**src/rtl/subckt_probe_sequencer.sv**
```systemverilog
// Test sequencer: flushes a subcircuit, applies vectors, checks its output.
// Optional first-fail index capture: define PROBE_FIRST_FAIL_EN.
module subckt_probe_sequencer #(
    parameter int NVEC      = 16,
    parameter int LAT       = 2,
    parameter int FLUSH_CYC = 4
) (
    input  logic       I1470_clk,
    input  logic       I1477_rst,
    input  logic       start,
    input  logic       abort,
    input  logic       vec_valid,
    input  logic [4:0] vec_data,
    input  logic       vec_exp,
    output logic       vec_ready,
    output logic [4:0] dut_in,
    output logic       dut_rst,
    input  logic       dut_out,
    output logic       busy,
    output logic       done,
    output logic       pass,
    output logic [7:0] mismatch_cnt,
    output logic [7:0] first_fail_idx
);

    localparam logic [2:0] S_IDLE  = 3'd0;
    localparam logic [2:0] S_FLUSH = 3'd1;
    localparam logic [2:0] S_ISSUE = 3'd2;
    localparam logic [2:0] S_WAIT  = 3'd3;
    localparam logic [2:0] S_CHECK = 3'd4;
    localparam logic [2:0] S_DONE  = 3'd5;

    localparam logic [7:0] LAST_IDX   = 8'(NVEC - 1);
    localparam logic [3:0] FLUSH_LAST = 4'(FLUSH_CYC - 1);
    // With LAT=1 the sample edge is the one right after the handshake.
    localparam logic [3:0] WAIT_LAST  = (LAT > 1) ? 4'(LAT - 2) : 4'd0;
    localparam logic [2:0] S_POST_HS  = (LAT > 1) ? S_WAIT : S_CHECK;

    logic [2:0] state_q, state_d;
    logic [7:0] idx_q, idx_d;
    logic [3:0] cnt_q, cnt_d;
    logic       exp_q, exp_d;
    logic       pass_q, pass_d;
    logic [7:0] mm_q, mm_d;
    logic [4:0] din_q, din_d;
    logic       drst_q, drst_d;
    logic       run_start;
    logic       miss;

    assign run_start = (state_q == S_IDLE) && start && !abort;
    assign miss      = (dut_out != exp_q);

    always_comb begin
        state_d = state_q;
        idx_d   = idx_q;
        cnt_d   = cnt_q;
        exp_d   = exp_q;
        pass_d  = pass_q;
        mm_d    = mm_q;
        din_d   = din_q;
        drst_d  = drst_q;
        if (abort && (state_q != S_IDLE)) begin
            state_d = S_IDLE;
            drst_d  = 1'b1;
            pass_d  = 1'b0;
        end else begin
            case (state_q)
                S_IDLE: begin
                    drst_d = 1'b0;
                    if (run_start) begin
                        state_d = S_FLUSH;
                        drst_d  = 1'b1;
                        mm_d    = 8'd0;
                        idx_d   = 8'd0;
                        cnt_d   = 4'd0;
                        pass_d  = 1'b0;
                    end
                end
                S_FLUSH: begin
                    if (cnt_q == FLUSH_LAST) begin
                        state_d = S_ISSUE;
                        drst_d  = 1'b0;
                        din_d   = 5'd0;
                    end else begin
                        cnt_d = cnt_q + 4'd1;
                    end
                end
                S_ISSUE: begin
                    if (vec_valid) begin
                        din_d   = vec_data;
                        exp_d   = vec_exp;
                        cnt_d   = 4'd0;
                        state_d = S_POST_HS;
                    end
                end
                S_WAIT: begin
                    if (cnt_q == WAIT_LAST) begin
                        state_d = S_CHECK;
                    end else begin
                        cnt_d = cnt_q + 4'd1;
                    end
                end
                S_CHECK: begin
                    if (miss && (mm_q != 8'hFF)) begin
                        mm_d = mm_q + 8'd1;
                    end
                    if (idx_q == LAST_IDX) begin
                        state_d = S_DONE;
                        pass_d  = (mm_d == 8'd0);
                    end else begin
                        idx_d   = idx_q + 8'd1;
                        state_d = S_ISSUE;
                    end
                end
                S_DONE: begin
                    state_d = S_IDLE;
                end
                default: begin
                    state_d = S_IDLE;
                end
            endcase
        end
    end

    always_ff @(posedge I1470_clk) begin
        if (I1477_rst) begin
            state_q <= S_IDLE;
            idx_q   <= 8'd0;
            cnt_q   <= 4'd0;
            exp_q   <= 1'b0;
            pass_q  <= 1'b0;
            mm_q    <= 8'd0;
            din_q   <= 5'd0;
            drst_q  <= 1'b1;
        end else begin
            state_q <= state_d;
            idx_q   <= idx_d;
            cnt_q   <= cnt_d;
            exp_q   <= exp_d;
            pass_q  <= pass_d;
            mm_q    <= mm_d;
            din_q   <= din_d;
            drst_q  <= drst_d;
        end
    end

`ifdef PROBE_FIRST_FAIL_EN
    logic [7:0] ffi_q, ffi_d;

    always_comb begin
        ffi_d = ffi_q;
        if (run_start) begin
            ffi_d = 8'hFF;
        end else if ((state_q == S_CHECK) && !abort && miss && (mm_q == 8'd0)) begin
            ffi_d = idx_q;
        end
    end

    always_ff @(posedge I1470_clk) begin
        if (I1477_rst) begin
            ffi_q <= 8'hFF;
        end else begin
            ffi_q <= ffi_d;
        end
    end

    assign first_fail_idx = ffi_q;
`else
    assign first_fail_idx = 8'hFF;
`endif

    assign vec_ready    = (state_q == S_ISSUE) && !abort;
    assign dut_in       = din_q;
    assign dut_rst      = drst_q;
    assign busy         = (state_q != S_IDLE) && (state_q != S_DONE);
    assign done         = (state_q == S_DONE);
    assign pass         = pass_q;
    assign mismatch_cnt = mm_q;

endmodule

```
**config.mk**
```make
export PLATFORM = ihp-sg13g2
export DESIGN_NAME = subckt_probe_sequencer
export DESIGN_NICKNAME = d
export VERILOG_FILES = /design/src/rtl/subckt_probe_sequencer.sv
export SDC_FILE = /design/constraint.sdc
export NUM_CORES = 1
export LEC_CHECK = 0
export BUFFER_PORTS_ARGS = -buffer_cell sg13g2_buf_2
export CAP_MARGIN = 20
export CELL_PAD_IN_SITES_DETAIL_PLACEMENT = 0
export CELL_PAD_IN_SITES_GLOBAL_PLACEMENT = 1
export CORE_MARGIN = 18
export CORE_UTILIZATION = 40
export DETAILED_ROUTE_END_ITERATION = 7
export GPL_ROUTABILITY_DRIVEN = 1
export PLACE_DENSITY = 0.76
export SLEW_MARGIN = 10
export SYNTH_ARGS = -nofsm -noshare
export SYNTH_HDL_FRONTEND = slang
export SYNTH_SLANG_ARGS = --single-unit
```
**constraint.sdc**
```tcl
create_clock -name I1470_clk -period 1.29 [get_ports I1470_clk]
set_clock_uncertainty 0.15 [all_clocks]
set_input_delay 0.0645 -clock I1470_clk [delete_from_list [all_inputs] [get_ports I1470_clk]]
set_output_delay 0.0645 -clock I1470_clk [all_outputs]
set_load 0.01 [all_outputs]
```
==> results of run 1 <==
==> per-layer routing <==
| metal | up-vias | GRT usage (%) |
|---|---|---|
| Metal5 | - | 0 |
| Metal4 | 0 | 0 |
| Metal3 | 15 | 9.64 |
| Metal2 | 769 | 14.5 |
| Metal1 | 998 | - |
==> metrics by stage <==
stage	util (%)	total power (W)	instances	area (µm²)	hold slack, ns
after global placement	48.8	0.00185	311	4080	0.0914
after CTS	52.0	0.00235	329	4350	0.0128
after global routing	53.2	0.00251	335	4450	0.0264
after floorplan	-	0.00173	262	3710	0.0203
final	53.2	0.00239	335	4450	0.0111
after detailed placement	48.8	0.00185	311	4080	0.0921
==> state kept, by name, indices dropped and copies added, names as in the netlist <==
signal / count
idx_q: 8
exp_q: 1
dut_rst: 1
dut_in: 5
cnt_q: 4
state_q: 3
pass: 1
mismatch_cnt: 8
==> where the power goes <==
group,switching [W],internal (W),total (W)
registers,0.0000208,0.00136,0.00138
logic,0.000285,0.000252,0.000538
clock network,0.000219,0.000257,0.000476
==> layout make-up <==
type	count	share of cell area, %
Tie cell	39	6.37
Timing Repair Buffer	81	16.8
Inverter	10	1.31
Multi-Input combinational cell	164	38.2
Clock buffer	9	2.94
Clock inverter	1	0.122
Sequential cell	31	34.3
==> how the worst min path moves through the flow <==
stage / startpoint / to / slack (ns)
2_1_floorplan: vec_exp / exp_q / 0.02
6_report: vec_valid / exp_q / 0.01
3_5_place_dp: vec_exp / exp_q / 0.09
4_1_cts: start / dut_rst / 0.01
5_1_grt: vec_valid / exp_q / 0.03
3_3_place_gp: vec_exp / exp_q / 0.09
==> Yosys cell counts (all sizes together), types with 3 or more instances <==
master | instances | share of area, %
or3 | 4 | 1.5
xor2 | 6 | 2.5
nand2b | 3 | 0.79
a21oi | 23 | 6.6
inv | 10 | 1.7
nand3 | 17 | 4.5
nor3 | 9 | 2.6
and2 | 4 | 1.1
buf | 18 | 5.2
nand2 | 13 | 2.7
a22oi | 7 | 2.2
nand3b | 4 | 1.5
a21o | 3 | 1.1
or2 | 4 | 1.1
nor2 | 27 | 5.8
and3 | 3 | 1.1
o21ai | 10 | 2.6
dfrbpq | 31 | 44
nor4 | 9 | 4.1
mux2 | 4 | 2.1
nand4 | 8 | 2.5
==> worst max-delay path: stages (launching register included) <==
cell      delay, ns
dfrbpq_2       0.20
or2_1          0.13
buf_8          0.09
nor4_2         0.20
nand4_1        0.15
xor2_1         0.13
nor2_1         0.07
==> kinds of logic after synthesis <==
| kind of cell | share of synthesized area (%) |
|---|---|
| AOI/OAI and AO/OA | 12.9 |
| xor gates and xnor gates | 2.96 |
| buffers and inverters | 6.92 |
| DFF | 44.2 |
| muxes | 2.11 |
| other | 0.211 |
| and+or+nand+nor | 30.6 |
==> what timing repair did <==
item	CTS	global route
endpoints found under the hold margin	12	0
pin swaps	1	12
hold buffers	7	0
setup endpoints to repair	2	31
resized for setup	1	14
setup buffers	1	6
==> run_results.csv, run 1 <==
group,metric,value,unit
placed_design,io_buffers,29,
floorplan,die_area,0.0166,mm²
worst_hold_path,hold_depth,4,
sta,slew_viol_final,0,
finish,mostFrequentLayoutCells,"39 x tiehi, 36 x buf_1, 35 x buf_2",
floorplan,die_x,129,µm
clocking,clock_path_buffers,2,
power,p_leak,260,nW
setup_path,r2r_slack,0.04,ns
routing,wl_metal4,65,µm
setup_path,arrival,1.18,ns
routing,detail-route-antenna-nets,0,
floorplan,die_y,129,µm
floorplan,core,0.00836,mm²
finish,antennaDiodeCount,0,
power,ir_drop,0.00778,V
global_routing,grt_pass1_wl,10700,µm
placed_design,preCtsSetupSlack,0.000132,ns
floorplan,rows,24,
finish,multi_input_area,0.00170,mm²
routing,drt_wl_total,6700,µm
yosys,ys_seq_area_share,44.2,%
global_routing,grt-ovfl-total,0,
floorplan,initial_core_util,41.1,%
routing,wl_metal2,3560,µm
status,status,"complete, no violations",
yosys,synth.avg_cell_area,15.3,µm²
finish,fillCellCount,497,
routing,top_layer,"Metal4",
sta,post-route-period-util,96.6,%
routing,vias_per_cell,5.32,
sta,tns,0,ns
worst_hold_path,hold_class,"input pin to register",
yosys,syn_inst,224,
finish,layout_commonest_cell,"tiehi",
sta,tightest_slew,0.243,ns
floorplan,tap_cells,0,
setup_path,required,1.23,ns
sta,rsz0062_at_grt,"true",
global_routing,grt_pass1_vias,1842,
routing,dr_wl_metal3,3080,µm
finish,drive_gt1_share,20.0,%
sta,hold_violations,0,
setup_path,reg2reg_to,"idx_q[7]",
setup_path,startpoint,"state_q[0]",
global_routing,antenna_found_initial,0,
yosys,synthDistinctLibCells,34,
yosys,synth_warnings,1,
placed_design,place_congestion,0.485,
yosys,synth.cell_area,0.00343,mm²
sta,drv_fanout,0,
run,cap_violations,0,
routing,dr.pass1.iters,4,
global_routing,groute.usage.overall,5.90,%
clocking,clkLatencyLatePin,0.22,ns
sta,fmax,802,MHz
yosys,ys_seq_elements,31,
setup_path,criticalPathCategory,"register to register",
clocking,cts.sinks,31,
setup_path,crit_fanout,4,
setup_path,r2r-start,"state_q[0]",
routing,vias,1782,
global_routing,grt_max_degree,9,
yosys,synthFlopType,"dfrbpq_1",
sta,setup_slack,0.0438,ns
setup_path,reg2regPathDepth,6,
setup_path,start_kind,"register",
routing,route.detailed.drc,0,
routing,drtIter0Drc,35,
finish,seqCellArea,0.00153,mm²
finish,synthToLayoutAreaGrowth,29.4,%
clocking,cts_tree,"done",
placed_design,dp_hpwl,5300,µm
finish,final_nets,348,
floorplan,ioPinCount,38,
setup_path,worstSetupEndpointType,"register",
sta,slew_headroom,90.3,%
setup_path,crit_path_end,"idx_q[7]",
routing,wl_per_cell,20.0,µm
clocking,htreeDepth,3,
sta,fin_crit,1.25,ns
clocking,clk_pin_slew,0.04,ns
power,p_per_area,539,mW/mm²
sta,setup-violations-final,0,
clocking,cts_buffers,9,
clocking,ctsRootBufferMaster,"buf_4",
(Power assumes the default switching activity.)
==> run 2, diff against run 1 <==
--- a/config.mk
+++ b/config.mk
@@ -12,7 +12,9 @@
 export CORE_MARGIN = 18
 export CORE_UTILIZATION = 40
+export CTS_CLUSTER_DIAMETER = 40
 export DETAILED_ROUTE_END_ITERATION = 7
 export GPL_ROUTABILITY_DRIVEN = 1
 export PLACE_DENSITY = 0.76
+export RECOVER_POWER = 100
 export SLEW_MARGIN = 10
 export SYNTH_ARGS = -nofsm -noshare
--- a/constraint.sdc
+++ b/constraint.sdc
@@ -3,3 +3,3 @@
 set_input_delay 0.0645 -clock I1470_clk [delete_from_list [all_inputs] [get_ports I1470_clk]]
 set_output_delay 0.0645 -clock I1470_clk [all_outputs]
-set_load 0.01 [all_outputs]
+set_load 0.02 [all_outputs]
==> run 2 against run 1 <==
  * Clock-buffer cell count unchanged
  * Worst hold slack better by 0.010 ns
  * Combinational power up 3%
  * Via count up 0.95%
  * Largest power group unchanged
  * Critical endpoint is now cnt_q[3]
  * Maximum frequency down 1.7%
==> run_results.csv, run 2 (synthesis gave the netlist of run 1 again) <==
group,metric,value,unit
power,internal_power,0.00187,W
global_routing,grt_pass1_wl,11000,µm
run,cap_violations,0,
clocking,clk_pin_slew,0.04,ns
finish,mostFrequentLayoutCells,"52 x buf_1, 39 x tiehi, 29 x dfrbpq_1",
sta,rsz0062_at_grt,"true",
routing,wl_metal4,57,µm
setup_path,start_kind,"register",
finish,instances_no_fill,335,
power,switching_power,0.000552,W
sta,fin_crit,1.27,ns
routing,dr_wl_metal3,3090,µm
clocking,cts.sinks,31,
sta,slew_viol_final,0,
clocking,clkLatencyLatePin,0.22,ns
setup_path,arrival,1.22,ns
routing,drt_wl_total,6780,µm
finish,utilization,52.9,%
finish,synthToLayoutAreaGrowth,28.8,%
status,status,"complete, no violations",
sta,slew_headroom,89.9,%
placed_design,placedCellCount,313,
sta,hold_violations,0,
clocking,cts_tree,"done",
floorplan,die_y,129,µm
power,seq_power_share,57.1,%
placed_design,dp_hpwl,5410,µm
placed_design,place_congestion,0.479,
power,power_frac_clock,19.9,%
sta,post-route-period-util,98.3,%
placed_design,io_buffers,29,
finish,antennaDiodeCount,0,
worst_hold_path,hold_class,"input pin to register",
routing,detail-route-antenna-nets,0,
sta,fmax,789,MHz
global_routing,antenna_found_initial,0,
finish,drive_gt1_share,15.2,%
floorplan,initial_core_util,41.1,%
sta,hold_ws,0.0215,ns
power,p_comb_share,23.0,%
global_routing,groute.usage.overall,6.07,%
clocking,clock_path_buffers,2,
power,p_leak,260,nW
setup_path,criticalPathCategory,"register to register",
floorplan,die_x,129,µm
setup_path,slowest_delay,0.20,ns
clocking,cts_buffers,9,
routing,route.detailed.drc,0,
floorplan,ioPinCount,38,
power,p_per_area,546,mW/mm²
power,switching_share,22.8,%
clocking,ctsRootBufferMaster,"buf_4",
floorplan,tap_cells,0,
setup_path,r2r_slack,0.02,ns
floorplan,die_area,0.0166,mm²
sta,setup-violations-final,0,
global_routing,grt_max_degree,9,
sta,tightest_slew,0.253,ns
worst_hold_path,hold_depth,4,
power,power.total,0.00242,W
setup_path,reg2regPathDepth,7,
routing,wl_metal2,3640,µm
setup_path,required,1.24,ns
global_routing,grt_pass1_vias,1872,
setup_path,slowest_stage,"dfrbpq_2",
floorplan,rows,24,
setup_path,r2r-start,"state_q[1]",
setup_path,timing.critical_path.cells,"or2_1 > buf_1 > a21o_1 > nor4_2 > buf_2 > mux2_1 > a21oi_2",
worst_hold_path,min_from,"start",
sta,tns,0,ns
power,ir_drop,0.00597,V
setup_path,reg2reg_to,"cnt_q[3]",
sta,drv_fanout,0,
routing,dr.pass1.iters,4,
global_routing,grt-ovfl-total,0,
setup_path,worstSetupEndpointType,"register",
finish,layout_commonest_cell,"buf_1",
worst_hold_path,hold_end,"dut_rst",
finish,final_nets,348,
routing,vias_per_cell,5.37,
routing,vias,1799,
setup_path,crit_fanout,5,
routing,wl_per_cell,20.2,µm
floorplan,core,0.00836,mm²
routing,drtIter0Drc,45,
clocking,htreeDepth,3,
-- run 2: worst max-delay path: cells and delay by family (launching register included) --
kind            cells  cell delay, ns
simple gates        2            0.23
buf+inv             2            0.22
mux                 1            0.18
flops               1            0.20
compound gates      2            0.17
-- run 2: how the worst max path moves through the flow --
| stage | start | end | slack (ns) | cells past startpoint |
|---|---|---|---|---|
| 2_1_floorplan | state_q[0] | cnt_q[2] | 0.03 | 6 |
| 3_3_place_gp | state_q[0] | idx_q[7] | 0.02 | 6 |
| 3_5_place_dp | state_q[1] | idx_q[7] | 0.003 | 6 |
| 4_1_cts | state_q[1] | idx_q[7] | 0.009 | 6 |
| 5_1_grt | state_q[0] | idx_q[7] | -0.05 | 6 |
| 6_report | state_q[1] | cnt_q[3] | 0.02 | 7 |
-- run 2: timing repair --
action,4_1_cts,5_1_grt
cloned,0,0
pin swaps,2,12
hold buffers,7,0
setup buffers,2,3
endpoints found under the setup margin,1,17
hold endpoints to repair,12,0
gates resized for setup,0,10
-- run 2: layer usage --
layer	part of all wire (%)	vias up	GRT usage, %
Metal1	-	996	-
Metal2	54	786	15.3
Metal3	46	17	9.66
Metal4	0.84	0	0
Metal5	0	-	0
-- run 2: layout make-up --
type	instances	area [µm²]
tie	39	283
fill	506	3940
inverter	10	58.1
timing repair buffer	81	711
clock inverter	1	5.44
clock buffer	9	131
sequential	31	1520
multi-input combinational	164	1710
-- run 2: power by group through the flow --
stage               registers, W  clock network (W)  logic, W
CTS                      0.00138           0.000496  0.000505
detailed placement       0.00139                  0  0.000491
global route             0.00138           0.000535  0.000616
floorplan                0.00140                  0  0.000358
finish                   0.00138           0.000481  0.000555
global placement         0.00139                  0  0.000489
-- run 2: per-stage QoR --
| step | cell area, µm² | setup slack (ns) |
|---|---|---|
| floorplan | 3720 | 0.0255 |
| global placement | 4110 | 0.0222 |
| detailed placement | 4110 | 0.00292 |
| CTS | 4370 | 0.00894 |
| global route | 4430 | -0.0532 |
| finish | 4430 | 0.0224 |
==> run 3, diff against run 2 <==
PLACE_DENSITY = default   (was 0.76)
PLACE_DENSITY_LB_ADDON = 0.1   (was default)
==> run 3 against run 2 <==
  * Worst setup slack got worse by 0.017 ns
  * Sequential share of layout area decreased by 0.38 points
  * First-iteration DRC count increased by 53%
  * Register-to-register slack got worse by 0.02 ns
  * Largest power group unchanged
==> run_results.csv, run 3 (synthesis gave the netlist of run 1 again) <==
group,metric,value,unit
power,power.total,0.00243,W
setup_path,cp_top_family,"simple AND/OR/NAND/NOR gates",
setup_path,slowest_stage,"nor4_2",
setup_path,slowest_delay,0.21,ns
setup_path,criticalPathCategory,"register to register",
power,ir_drop,0.00378,V
sta,setup-violations-final,0,
floorplan,rows,24,
run,cap_violations,0,
routing,detail-route-antenna-nets,0,
sta,drv_fanout,0,
routing,vias_per_cell,5.32,
placed_design,preCtsSetupSlack,-0.0301,ns
power,switching_share,22.9,%
floorplan,die_area,0.0166,mm²
sta,slew_headroom,88.5,%
routing,route.detailed.drc,0,
finish,layout_commonest_cell,"buf_1",
setup_path,crit_fanout,4,
global_routing,groute.usage.overall,6.23,%
finish,final_nets,352,
sta,tightest_slew,0.289,ns
finish,drive_gt1_share,16.5,%
routing,drt_wl_total,6950,µm
clocking,clkLatencyLatePin,0.22,ns
floorplan,initial_core_util,41.1,%
finish,utilization,53.6,%
floorplan,die_x,129,µm
routing,dr.pass1.iters,4,
clocking,clock_path_buffers,2,
clocking,cts_tree,"done",
global_routing,grt-ovfl-total,0,
power,power_frac_clock,19.8,%
sta,rsz0062_at_grt,"true",
routing,vias,1804,
routing,wl_per_cell,20.5,µm
setup_path,worst-path-buf-inv,2,
setup_path,start_kind,"register",
finish,fillCellCount,494,
floorplan,die_y,129,µm
floorplan,ioPinCount,38,
setup_path,worstSetupEndpointType,"register",
floorplan,core,0.00836,mm²
setup_path,r2r_slack,0.005,ns
finish,antennaDiodeCount,0,
global_routing,grt-busiest-layer,"Metal2",
routing,drtIter0Drc,69,
floorplan,tap_cells,0,
power,internal_power,0.00188,W
finish,mostFrequentLayoutCells,"54 x buf_1, 39 x tiehi, 28 x dfrbpq_1",
global_routing,antenna_found_initial,0,
sta,slew_viol_final,0,
setup_path,required,1.24,ns
power,seq_power_share,56.6,%
placed_design,place_congestion,0.490,
status,status,"complete, no violations",
sta,fmax,778,MHz
finish,multi_input_area,0.00172,mm²
clocking,htreeDepth,3,
clocking,cts.sinks,31,
global_routing,grt_max_degree,9,
clocking,ctsRootBufferMaster,"buf_4",
sta,fin_crit,1.28,ns
worst_hold_path,hold_class,"input pin to register",
setup_path,timing.critical_path.cells,"or2_1 > buf_8 > nor4_2 > buf_1 > nand3_1 > xor2_1 > nor2_1",
global_routing,grtUsagemetal3,9.89,%
power,p_comb_share,23.6,%
sta,hold_violations,0,
clocking,cts_buffers,9,
placed_design,io_buffers,29,
global_routing,grt_pass1_vias,1845,
global_routing,grt_pass1_wl,11000,µm
power,p_per_area,543,mW/mm²
sta,tns,0,ns
finish,seqCellArea,0.00152,mm²
finish,synthToLayoutAreaGrowth,30.4,%
global_routing,grt_util_metal4,0,%
power,p_leak,260,nW
setup_path,arrival,1.23,ns
global_routing,metal2_usage,15.7,%
sta,post-route-period-util,99.6,%
power,switching_power,0.000556,W
placed_design,dp_hpwl,5340,µm
sta,setup_slack,0.00525,ns
clocking,clk_pin_slew,0.04,ns
## run 3: cell types whose count changed in the layout (fill, tap and decap cells not counted), moves of 2 or more
cell,previous run,this run
buf_2,20,22
buf_1,52,54
a21oi_1,19,17
a21oi_2,4,6
## run 3: layout make-up
type	count	area share, %
multi-input cells	164	38.4
flip-flops and latches	31	34.0
repair buffers	85	16.8
tie cells	39	6.32
clock buffers	9	2.92
inverters	10	1.38
clock inverters	1	0.122
## run 3: worst paths after layout
kind                   start  endpoint  cells after the start
setup / recovery  state_q[0]  idx_q[6]                      7
hold / removal       dut_out      pass                      4
setup reg to reg  state_q[0]  idx_q[6]                      7
hold reg to reg      dut_rst   dut_rst                      2
## run 3: what timing repair did
| action | 4_1_cts | 5_1_grt |
|---|---|---|
| setup endpoints to repair | 4 | 23 |
| hold buffers | 7 | 0 |
| setup buffers | 4 | 6 |
| hold endpoints to repair | 12 | 0 |
| pin swaps | 9 | 22 |
| resized for setup | 3 | 16 |
## run 3: power by group through the flow
| stage | clock network, W | logic (W) | registers (W) |
|---|---|---|---|
| final | 0.000482 | 0.000574 | 0.00138 |
| after detailed placement | 0 | 0.000496 | 0.00139 |
| after CTS | 0.000499 | 0.000517 | 0.00138 |
| after global placement | 0 | 0.000496 | 0.00139 |
| after global routing | 0.000546 | 0.000630 | 0.00138 |
| after floorplan | 0 | 0.000358 | 0.00140 |
## run 3: worst reg2reg max path, stage by stage (launching register included)
cell      delay, ns
dfrbpq_2       0.19
or2_1          0.13
buf_8          0.09
nor4_2         0.21
buf_1          0.12
nand3_1        0.09
xor2_1         0.11
nor2_1         0.06
## run 3: per-layer routing
| metal | part of all wire (%) | wire, µm | vias to the layer above |
|---|---|---|---|
| Metal2 | 53 | 3700 | 780 |
| Metal1 | - | - | 1006 |
| Metal3 | 46 | 3170 | 18 |
| Metal4 | 1.1 | 73 | 0 |
| Metal5 | 0 | 0 | - |
## run 3: metrics by stage
| step | instance area (µm²) | instances | hold WS, ns |
|---|---|---|---|
| floorplan | 3720 | 262 | 0.0203 |
| global placement | 4120 | 313 | 0.0932 |
| detailed placement | 4120 | 313 | 0.0964 |
| CTS | 4410 | 334 | 0.0219 |
| global route | 4480 | 339 | 0.0305 |
| finish | 4480 | 339 | 0.0294 |
